[src/rtl/bcd_fraction_entry.sv]
// -----------------------------------------------------------------------------
// bcd_fraction_entry
//
// Operator front end for the CORDIC demo. It debounces the five board
// buttons and lets the user edit a 4-digit decimal fraction d3.d2d1d0
// (0.000-9.999). On a center press it converts the entry to a Q.FRAC_BITS
// fixed-point value with round-to-nearest:
//   value_out = floor((N * 2^FRAC_BITS + 500) / 1000),  N = d3d2d1d0.
//
// Optional feature macro: ENTRY_SIGN_EN
//   defined   : btn_down toggles sign_out; a negative entry converts to the
//               two's complement of the magnitude.
//   undefined : btn_down decrements the selected digit (0 wraps to 9) and
//               sign_out is tied low. The port list is the same in both builds.
//
// Ports
//   clk, rst              clock, synchronous active-high reset
//   btn_left/right/up/down/center   raw asynchronous buttons, active-high
//   entry_en              permission to edit / start a conversion
//   digits[15:0]          BCD echo {d3,d2,d1,d0}
//   cursor[3:0]           one-hot selected digit, 4'b1000 = d3
//   sign_out              entered sign (1 = negative)
//   value_out[31:0]       converted value, held until the next conversion
//   value_valid           one-cycle pulse when value_out updates
//   busy                  conversion in progress
// -----------------------------------------------------------------------------
module bcd_fraction_entry #(
    parameter int unsigned DB_BITS         = 21,
    parameter int unsigned DEBOUNCE_CYCLES = 1600000,
    parameter int unsigned FRAC_BITS       = 14
) (
    input  logic        clk,
    input  logic        rst,
    input  logic        btn_left,
    input  logic        btn_right,
    input  logic        btn_up,
    input  logic        btn_down,
    input  logic        btn_center,
    input  logic        entry_en,
    output logic [15:0] digits,
    output logic [3:0]  cursor,
    output logic        sign_out,
    output logic [31:0] value_out,
    output logic        value_valid,
    output logic        busy
);

    // ------------------------------------------------------------------
    // Sizes and constants
    // ------------------------------------------------------------------
    localparam int unsigned NUM_BTN  = 5;
    localparam int unsigned ACC_W    = 14;                  // holds 9999
    localparam int unsigned P_W      = ACC_W + FRAC_BITS;   // dividend width
    localparam int unsigned REM_W    = 10;                  // remainder < 1000
    localparam int unsigned RSH_W    = REM_W + 1;           // shifted remainder
    localparam int unsigned STEP_W   = $clog2(P_W + 1);
    localparam int unsigned DIV_DEN  = 1000;
    localparam int unsigned ROUND_HALF = 500;

    localparam logic [DB_BITS-1:0] DB_LAST   = DB_BITS'(DEBOUNCE_CYCLES - 1);
    localparam logic [STEP_W-1:0]  ACC_LAST  = STEP_W'(3);
    localparam logic [STEP_W-1:0]  DIV_LAST  = STEP_W'(P_W - 1);
    localparam logic [RSH_W-1:0]   DEN_RSH   = RSH_W'(DIV_DEN);

    // Button vector indices
    localparam int unsigned B_LEFT   = 0;
    localparam int unsigned B_RIGHT  = 1;
    localparam int unsigned B_UP     = 2;
    localparam int unsigned B_DOWN   = 3;
    localparam int unsigned B_CENTER = 4;

    typedef enum logic [1:0] {
        S_IDLE = 2'd0,
        S_ACC  = 2'd1,
        S_DIV  = 2'd2,
        S_DONE = 2'd3
    } state_t;

    // ------------------------------------------------------------------
    // Button synchronizers and debouncers
    // ------------------------------------------------------------------
    logic [NUM_BTN-1:0] btn_raw;
    logic [NUM_BTN-1:0] sync1_q;
    logic [NUM_BTN-1:0] sync2_q;
    logic [NUM_BTN-1:0] level_q;
    logic [NUM_BTN-1:0] press_q;
    logic [DB_BITS-1:0] db_cnt_q [NUM_BTN];

    assign btn_raw = {btn_center, btn_down, btn_up, btn_right, btn_left};

    // A level is accepted only after it has differed from the accepted level
    // for DEBOUNCE_CYCLES consecutive cycles; accepting a 1 emits the press.
    always_ff @(posedge clk) begin
        if (rst) begin
            sync1_q <= '0;
            sync2_q <= '0;
            level_q <= '0;
            press_q <= '0;
            for (int unsigned i = 0; i < NUM_BTN; i++) begin
                db_cnt_q[i] <= '0;
            end
        end else begin
            sync1_q <= btn_raw;
            sync2_q <= sync1_q;
            press_q <= '0;
            for (int unsigned i = 0; i < NUM_BTN; i++) begin
                if (sync2_q[i] == level_q[i]) begin
                    db_cnt_q[i] <= '0;
                end else if (db_cnt_q[i] == DB_LAST) begin
                    level_q[i]  <= sync2_q[i];
                    press_q[i]  <= sync2_q[i];
                    db_cnt_q[i] <= '0;
                end else begin
                    db_cnt_q[i] <= db_cnt_q[i] + DB_BITS'(1);
                end
            end
        end
    end

    // ------------------------------------------------------------------
    // Editing helpers
    // ------------------------------------------------------------------
    function automatic logic [3:0] bcd_inc(input logic [3:0] d);
        return (d >= 4'd9) ? 4'd0 : d + 4'd1;
    endfunction

    function automatic logic [3:0] bcd_dec(input logic [3:0] d);
        return (d == 4'd0) ? 4'd9 : d - 4'd1;
    endfunction

    // Main state and datapath registers
    state_t             state_q;
    logic [15:0]        digits_q;
    logic [3:0]         cursor_q;
    logic [31:0]        value_q;
    logic               valid_q;
    logic               busy_q;
    logic [STEP_W-1:0]  step_q;
    logic [ACC_W-1:0]   n_q;
    logic [P_W-1:0]     p_q;
    logic [REM_W-1:0]   rem_q;
`ifdef ENTRY_SIGN_EN
    logic               sign_q;
`endif

    logic [15:0] digits_up_d;
    logic [15:0] digits_dn_d;

    // Candidate digit vectors for an up/down press on the selected digit
    always_comb begin
        digits_up_d = digits_q;
        digits_dn_d = digits_q;
        for (int unsigned k = 0; k < 4; k++) begin
            if (cursor_q[k]) begin
                digits_up_d[4*k +: 4] = bcd_inc(digits_q[4*k +: 4]);
                digits_dn_d[4*k +: 4] = bcd_dec(digits_q[4*k +: 4]);
            end
        end
    end

    // ------------------------------------------------------------------
    // Conversion datapath
    // ------------------------------------------------------------------
    logic [3:0]       acc_digit;
    logic [ACC_W-1:0] n_d;
    logic [P_W-1:0]   p_load;
    logic [RSH_W-1:0] rem_shift;
    logic             rem_ge;
    logic [REM_W-1:0] rem_d;
    logic [P_W-1:0]   p_shift;
    logic [31:0]      mag;
    logic [31:0]      result;

    // Digits are accumulated most significant first
    always_comb begin
        acc_digit = digits_q[3:0];
        case (step_q[1:0])
            2'd0:    acc_digit = digits_q[15:12];
            2'd1:    acc_digit = digits_q[11:8];
            2'd2:    acc_digit = digits_q[7:4];
            default: acc_digit = digits_q[3:0];
        endcase
    end

    assign n_d    = ACC_W'(n_q * ACC_W'(10)) + ACC_W'(acc_digit);
    assign p_load = {n_d, {FRAC_BITS{1'b0}}} + P_W'(ROUND_HALF);

    // One restoring-division step: the dividend shifts out of the top of p_q
    // while quotient bits shift into the bottom, so p_q ends as the quotient.
    assign rem_shift = {rem_q, p_q[P_W-1]};
    assign rem_ge    = (rem_shift >= DEN_RSH);
    assign rem_d     = rem_ge ? REM_W'(rem_shift - DEN_RSH) : REM_W'(rem_shift);
    assign p_shift   = {p_q[P_W-2:0], rem_ge};
    assign mag       = 32'(p_shift);

`ifdef ENTRY_SIGN_EN
    assign result = sign_q ? (32'd0 - mag) : mag;
`else
    assign result = mag;
`endif

    // ------------------------------------------------------------------
    // Control FSM with registered outputs
    // ------------------------------------------------------------------
    always_ff @(posedge clk) begin
        if (rst) begin
            state_q  <= S_IDLE;
            digits_q <= '0;
            cursor_q <= 4'b1000;
            value_q  <= '0;
            valid_q  <= 1'b0;
            busy_q   <= 1'b0;
            step_q   <= '0;
            n_q      <= '0;
            p_q      <= '0;
            rem_q    <= '0;
`ifdef ENTRY_SIGN_EN
            sign_q   <= 1'b0;
`endif
        end else begin
            valid_q <= 1'b0;
            case (state_q)
                S_IDLE: begin
                    // One action per cycle, center has highest priority
                    if (entry_en) begin
                        if (press_q[B_CENTER]) begin
                            state_q <= S_ACC;
                            busy_q  <= 1'b1;
                            step_q  <= '0;
                            n_q     <= '0;
                        end else if (press_q[B_UP]) begin
                            digits_q <= digits_up_d;
                        end else if (press_q[B_DOWN]) begin
`ifdef ENTRY_SIGN_EN
                            sign_q <= ~sign_q;
`else
                            digits_q <= digits_dn_d;
`endif
                        end else if (press_q[B_LEFT]) begin
                            cursor_q <= {cursor_q[2:0], cursor_q[3]};
                        end else if (press_q[B_RIGHT]) begin
                            cursor_q <= {cursor_q[0], cursor_q[3:1]};
                        end
                    end
                end

                S_ACC: begin
                    n_q    <= n_d;
                    step_q <= step_q + STEP_W'(1);
                    if (step_q == ACC_LAST) begin
                        p_q     <= p_load;
                        rem_q   <= '0;
                        step_q  <= '0;
                        state_q <= S_DIV;
                    end
                end

                S_DIV: begin
                    p_q    <= p_shift;
                    rem_q  <= rem_d;
                    step_q <= step_q + STEP_W'(1);
                    if (step_q == DIV_LAST) begin
                        value_q <= result;
                        valid_q <= 1'b1;
                        step_q  <= '0;
                        state_q <= S_DONE;
                    end
                end

                S_DONE: begin
                    busy_q  <= 1'b0;
                    state_q <= S_IDLE;
                end

                default: begin
                    busy_q  <= 1'b0;
                    state_q <= S_IDLE;
                end
            endcase
        end
    end

    // ------------------------------------------------------------------
    // Outputs
    // ------------------------------------------------------------------
    assign digits      = digits_q;
    assign cursor      = cursor_q;
    assign value_out   = value_q;
    assign value_valid = valid_q;
    assign busy        = busy_q;
`ifdef ENTRY_SIGN_EN
    assign sign_out    = sign_q;
`else
    assign sign_out    = 1'b0;
`endif

endmodule

[config.mk]
export PLATFORM = ihp-sg13g2
export DESIGN_NAME = bcd_fraction_entry
export DESIGN_NICKNAME = d
export VERILOG_FILES = /design/src/rtl/bcd_fraction_entry.sv
export SDC_FILE = /design/constraint.sdc
export NUM_CORES = 1
export LEC_CHECK = 0
export ABC_AREA = 1
export BUFFER_PORTS_ARGS = -buffer_cell sg13g2_buf_2
export CAP_MARGIN = 20
export CORE_MARGIN = 20
export CORE_UTILIZATION = 45
export CTS_BUF_LIST = sg13g2_buf_8
export DETAILED_ROUTE_END_ITERATION = 8
export GPL_TIMING_DRIVEN = 0
export MAX_ROUTING_LAYER = Metal4
export PLACE_DENSITY = 0.64
export SYNTH_ARGS = -nofsm -noshare
export SYNTH_HDL_FRONTEND = slang
export SYNTH_SLANG_ARGS = --single-unit
[constraint.sdc]
create_clock -name clk -period 3.4 [get_ports clk]
set_input_delay 0 -clock clk [delete_from_list [all_inputs] [get_ports clk]]
set_output_delay 0 -clock clk [all_outputs]
set_load 0.02 [all_outputs]
# Word-level counts from Yosys, hierarchy flattened
# Memories as Yosys holds them, arrays and structs flattened.
# Index checks and enable logic that the tools add are counted.
dict set report word_totals {
  register_bits 129
  n_memories 1
  output_inout_bits 55
  ram_bits 105
}
# name words width rd rd_clocked_by_memory_dff wr line
set memory_table {}
lappend memory_table {db_cnt_q 5 21 5 0 5 87} ;# logic [DB_BITS-1:0] db_cnt_q [NUM_BTN];
dict set report op_classes {
  order_cmp 5
  muxes 115
  n_eq_ne 21
  n_reduce_logical 34
  bitwise_logic 29
  addsub 17
  n_mul 1
}
# operator count
set op_table {}
lappend op_table {{21-bit 2-to-1 mux} 15}
lappend op_table {{21-bit by 1-bit adder with 21-bit output (second input constant)} 5}
lappend op_table {{21-bit == test (second input constant)} 5}
lappend op_table {{4-bit 2-to-1 mux} 18}
lappend op_table {{1-bit 2-to-1 mux} 60}
lappend op_table {{28-bit case mux with 2 select lines} 1}
lappend op_table {{16-bit 2-to-1 mux} 2}
lappend op_table {{28-bit by 9-bit adder with 28-bit output (second input constant)} 1}
lappend op_table {{14-bit 2-to-1 mux} 2}
lappend op_table {{28-bit 2-to-1 mux} 1}
lappend op_table {{14-bit case mux with 2 select lines} 1}
lappend op_table {{10-bit 2-to-1 mux} 2}
lappend op_table {{5-bit 2-to-1 mux} 4}
lappend op_table {{10-bit case mux with 2 select lines} 1}
lappend op_table {{5-bit AND reduction} 4}
lappend op_table {{4-bit by 1-bit adder with 4-bit output (second input constant)} 4}
lappend op_table {{4-bit greater-or-equal comparator (second input constant)} 4}
lappend op_table {{4-bit zero test} 4}
lappend op_table {{4-bit by 1-bit subtractor with 4-bit output (second input constant)} 4}
lappend op_table {{1-bit bitwise OR} 15}
lappend op_table {{5-bit case mux with 3 select lines} 1}
lappend op_table {{3-bit OR reduction} 5}
lappend op_table {{14-bit by 4-bit adder with 14-bit output} 1}
lappend op_table {{14-bit by 3-bit multiplier with 13-bit output (second input constant)} 1}
lappend op_table {{22 further kinds} 61}

# Logic depth before layout (Yosys ltp)
# An unclocked memory read counts as a cell.
dict set report logic_depth {
  word_depth 8
  depth_mapped 22
  depth_no_buf 22
}

# Worst setup path before layout
# No wires, ideal clock.
dict set report synth_path {
  path_kind {reg-to-reg}
  start {reg digits_q[7], in the netlist digits[7]}
  end {reg p_q[26]}
  t_arrival_ns 1.611
  path_stages_with_launch 17
  period_less_slack_ns 1.737
  setup_slack_ns 1.663
  required_time_ns 3.274
  path_cell_list {dfrbpq_1 -> buf_2 -> inv_1 -> nor3_1 -> nor2_1 -> nand2_2 -> nand2_1 -> nand2_1 -> nor2b_2 -> nor2b_2 -> nor3_2 -> nand4_1 -> nor3_2 -> nand2_1 -> xnor2_1 -> o21ai_1 -> a21oi_1}
}
dict set report synth_between {
  elab_chain_cells 5
}
# item line
set synth_lines {}
lappend synth_lines {{start, declared} 133} ;# logic [15:0] digits_q;
lappend synth_lines {{start signal, assigned} 232} ;# digits_q <= digits_up_d;
lappend synth_lines {{start signal, assigned} 237} ;# digits_q <= digits_dn_d;
lappend synth_lines {{4-bit case mux with 3 select lines} 177} ;# case (step_q[1:0])
lappend synth_lines {{14-bit by 4-bit adder with 14-bit output} 185} ;# assign n_d = ACC_W'(n_q * ACC_W'(10)) + ACC_W'(acc_digit);
lappend synth_lines {{28-bit by 9-bit adder with 28-bit output} 186} ;# assign p_load = {n_d, {FRAC_BITS{1'b0}}} + P_W'(ROUND_HALF);
lappend synth_lines {{28-bit 2-to-1 mux} 250} ;# if (step_q == ACC_LAST) begin
lappend synth_lines {{28-bit case mux with 2 select lines} 222} ;# case (state_q)
lappend synth_lines {{end signal, assigned} 251} ;# p_q <= p_load;
lappend synth_lines {{end signal, assigned} 259} ;# p_q <= p_shift;
lappend synth_lines {{end, declared} 140} ;# logic [P_W-1:0] p_q;
# Every way passes these cells. The select of a mux whose other input is x is not followed.
# A chain may end at the register's enable or synchronous reset.

# Worst setup path after layout
dict set report layout_path {
  start {reg step_q[1]}
  end {reg p_q[26]}
}
dict set report layout_between {
  elab_chain_cells 6
  word_cells_on_any_way 11
}
# item line
set layout_lines {}
lappend layout_lines {{start, declared} 138} ;# logic [STEP_W-1:0] step_q;
lappend layout_lines {{start signal, assigned} 249} ;# step_q <= step_q + STEP_W'(1);
lappend layout_lines {{start signal, assigned} 261} ;# step_q <= step_q + STEP_W'(1);
lappend layout_lines {{2-bit == test, or another cell as far along} 177}
lappend layout_lines {{4-bit case mux with 3 select lines} 177}
lappend layout_lines {{14-bit by 4-bit adder with 14-bit output} 185}
lappend layout_lines {{28-bit by 9-bit adder with 28-bit output} 186}
lappend layout_lines {{28-bit 2-to-1 mux} 250}
lappend layout_lines {{28-bit case mux with 2 select lines} 222}
# Several ways; a longest one is shown, not always the timed one. The select of a mux whose other input is x is not followed.

==> metrics.cfg <==
[run_status]
outcome = complete, no violations

[grt]
grt_util_all_layers = 0.100
antenna_found_initial = 0
grt_pass1_vias = 9572
grt_max_degree = 9
grt_first_pass_wirelength_mm = 57.9
grt_overflow = 0

[sta]
drv_fanout = 0
finalClockSkew_ns = 0.0107
timing.fmax_mhz = 452
slew_headroom = 0.810
hold_viol_final = 0
tightestPinTransition_ns = 0.476
setup_viol = 0
drv_slew = 0
post-route-period-util = 0.651
finalSetupTns_ns = 0
period_needed_ns = 2.21
rsz0062_at_grt = no

[clock_network]
clk_pin_slew_ns = 0.03
cts_buffer_depth = 3
cts_resized = 0
post_cts.repair.setup_buffers = 0
cts_made_buffers = 39
clock_sinks = 233
htreeDepth = 3
hold_buffers = 5
clockRootBuffer = buf_8
insertion_delay_ns = 0.28
tritoncts = built

[routing]
vias = 9229
drtPass1Iterations = 5
drtAntennaViolNets = 0
wl_per_cell_um = 20.1
post_drt_via_cell_ratio = 5.22
detail_route.iter0.violations = 319
drc = 0
drt_wl_total_mm = 35.5

[yosys]
synth.most_common_cell = dfrbpq_1
ys.flop_type = dfrbpq_1
synth-xor-area-share = 0.0288
synth_top_area_cell = dfrbpq_1
yosysSeqAreaShare = 0.539
ys_seq_elements = 233
synth_comb_area_leader = simple AND/OR/NAND/NOR gates
synth-simple-area-share = 0.276
yosysUniqueCellTypes = 28
syn_area_um2 = 21200
synth.top_cells.by_area = dfrbpq_1 (54%), nor2_1 (6.7%), nand2_1 (5.1%)
synthMuxAreaShare = 0
synth_common_cells = dfrbpq_1 (233), nor2_1 (195), inv_1 (172), nand2_1 (150), nor3_1 (117)
synth_compound_area_frac = 0.0882
avgSynthCellArea_um2 = 15.3
synth_cells = 1384
netlist.area_leader.share = 0.539
yosysWarnings = 1

[die]
io_pins = 63
fp-row-count = 56
initial_utilization = 0.462
die-width_um = 257
die_h_um = 257
nWellTaps = 0
dieArea_um2 = 66100
core_um2 = 45800

[setup_path]
crit_path_end_kind = flip-flop
path_class = reg2reg
cp.required_ns = 3.56
worstPathArrival_ns = 2.37
reg2reg_depth = 18
crit_fanout = 8
crit_path_start_kind = flip-flop

[cells_and_area]
antenna_cells = 0
drive_above_1_share = 0.119
area_growth_pct = 17.0
fin_nets = 1774
n_fill_cell = 2659

[pwr]
p_total_uw = 5830
power.density_nw_per_um2 = 235
irDropWorstVdd_mv = 7.99
p_leak_uw = 1.39

[placement]
dp_hpwl_mm = 27.8
portBuffers = 56
gp_congestion = 0.574

[job]
maxCapViolCount = 0

[hold_path]
hold_class = in2reg
hold_path_depth = 5

==> final cells by class <==
class                           count  area, µm²  share of cell area
Multi-Input combinational cell    915       8340               0.336
Tie cell                          238       1730              0.0696
Buffer                             60        474              0.0191
Inverter                          174        951              0.0383
Sequential cell                   233      11400               0.460
Clock buffer                       41        967              0.0390
Clock inverter                      2       23.6            0.000951
Timing Repair Buffer              105        909              0.0366
==> worst max-delay path, cell delays in order (launching register included) <==
cell and delay (ns):
dfrbpq_1 0.19, buf_8 0.07, buf_1 0.17, inv_2 0.09
nor2_2 0.07, nand2_1 0.06, nand2_1 0.04, nor2_1 0.07
nor2b_2 0.08, a21oi_1 0.12, nor2b_2 0.07, nor2b_2 0.06
nor3_2 0.16, nand4_1 0.26, nor3_2 0.18, nand2_1 0.09
xnor2_1 0.13, o21ai_1 0.12, a21oi_1 0.08
==> power by group <==
part / internal (µW) / switching, µW
combinational: 115 / 309
clock: 896 / 701
sequential: 3790 / 20.8
==> cells by family (layout without fill, tap and decap cells) <==
kind of cell | count (synthesis) | count (layout)
DFF | 233 | 233
buffers and inverters | 234 | 382
AOI/OAI and AO/OA | 196 | 196
and+or+nand+nor | 677 | 677
xor gates and xnor gates | 42 | 42
other | 2 | 238
==> cells in the final DEF, fill, tap and decap left out, drive strengths merged <==
cell type	n
dfrbpq	233
tiehi	233
nor2	208
nand2	201
buf	201
inv	176
nor3	123
a21oi	93
o21ai	76
nor2b	63
nand3	45
xnor2	23
xor2	19
a22oi	15
nand2b	12
a221oi	12
nor4	10
nand4	9
tielo	5
dlygate4sd3	5
nand3b	4
and3	2
==> layer usage <==
metal   up-vias  GRT usage  wire [µm]
Metal5        -          -          0
Metal4        0          0        470
Metal3       95      0.114      15300
Metal2     3962      0.182      19700
Metal1     5172          -          -
==> per-stage QoR <==
step / utilization / area, µm² / hold slack, ns / worst slack [ns] / cells
after CTS: 0.541 / 24800 / 0.0973 / 1.18 / 1768
final: 0.541 / 24800 / 0.115 / 1.19 / 1768
after detailed placement: 0.518 / 23700 / 0.156 / 1.20 / 1720
after global routing: 0.541 / 24800 / 0.121 / 0.939 / 1768
after global placement: 0.511 / 23400 / 0.153 / 1.47 / 1676
after floorplan: - / 22900 / 0.0901 / 1.66 / 1620
==> registers in the layout, indices dropped and copies added, names as in the netlist, 4 cells and up <==
| register | flops |
|---|---|
| press_q | 5 |
| db_cnt_q | 105 |
| step_q | 5 |
| value_out | 28 |
| n_q | 13 |
| p_q | 28 |
| sync2_q | 5 |
| sync1_q | 5 |
| cursor | 4 |
| digits | 16 |
| level_q | 5 |
| rem_q | 10 |
==> final timing paths <==
kind | start | end | slack, ns
min reg2reg | sync1_q[0]$_SDFF_PP0_ | sync2_q[0]$_SDFF_PP0_ | 0.26
max | step_q[1]$_SDFFE_PP0P_ | p_q[26]$_SDFFE_PP0P_ | 1.19
max reg2reg | step_q[1]$_SDFFE_PP0P_ | p_q[26]$_SDFFE_PP0P_ | 1.19
min | entry_en | busy$_SDFFE_PP0P_ | 0.12
Power figures use the tool's default switching activity.
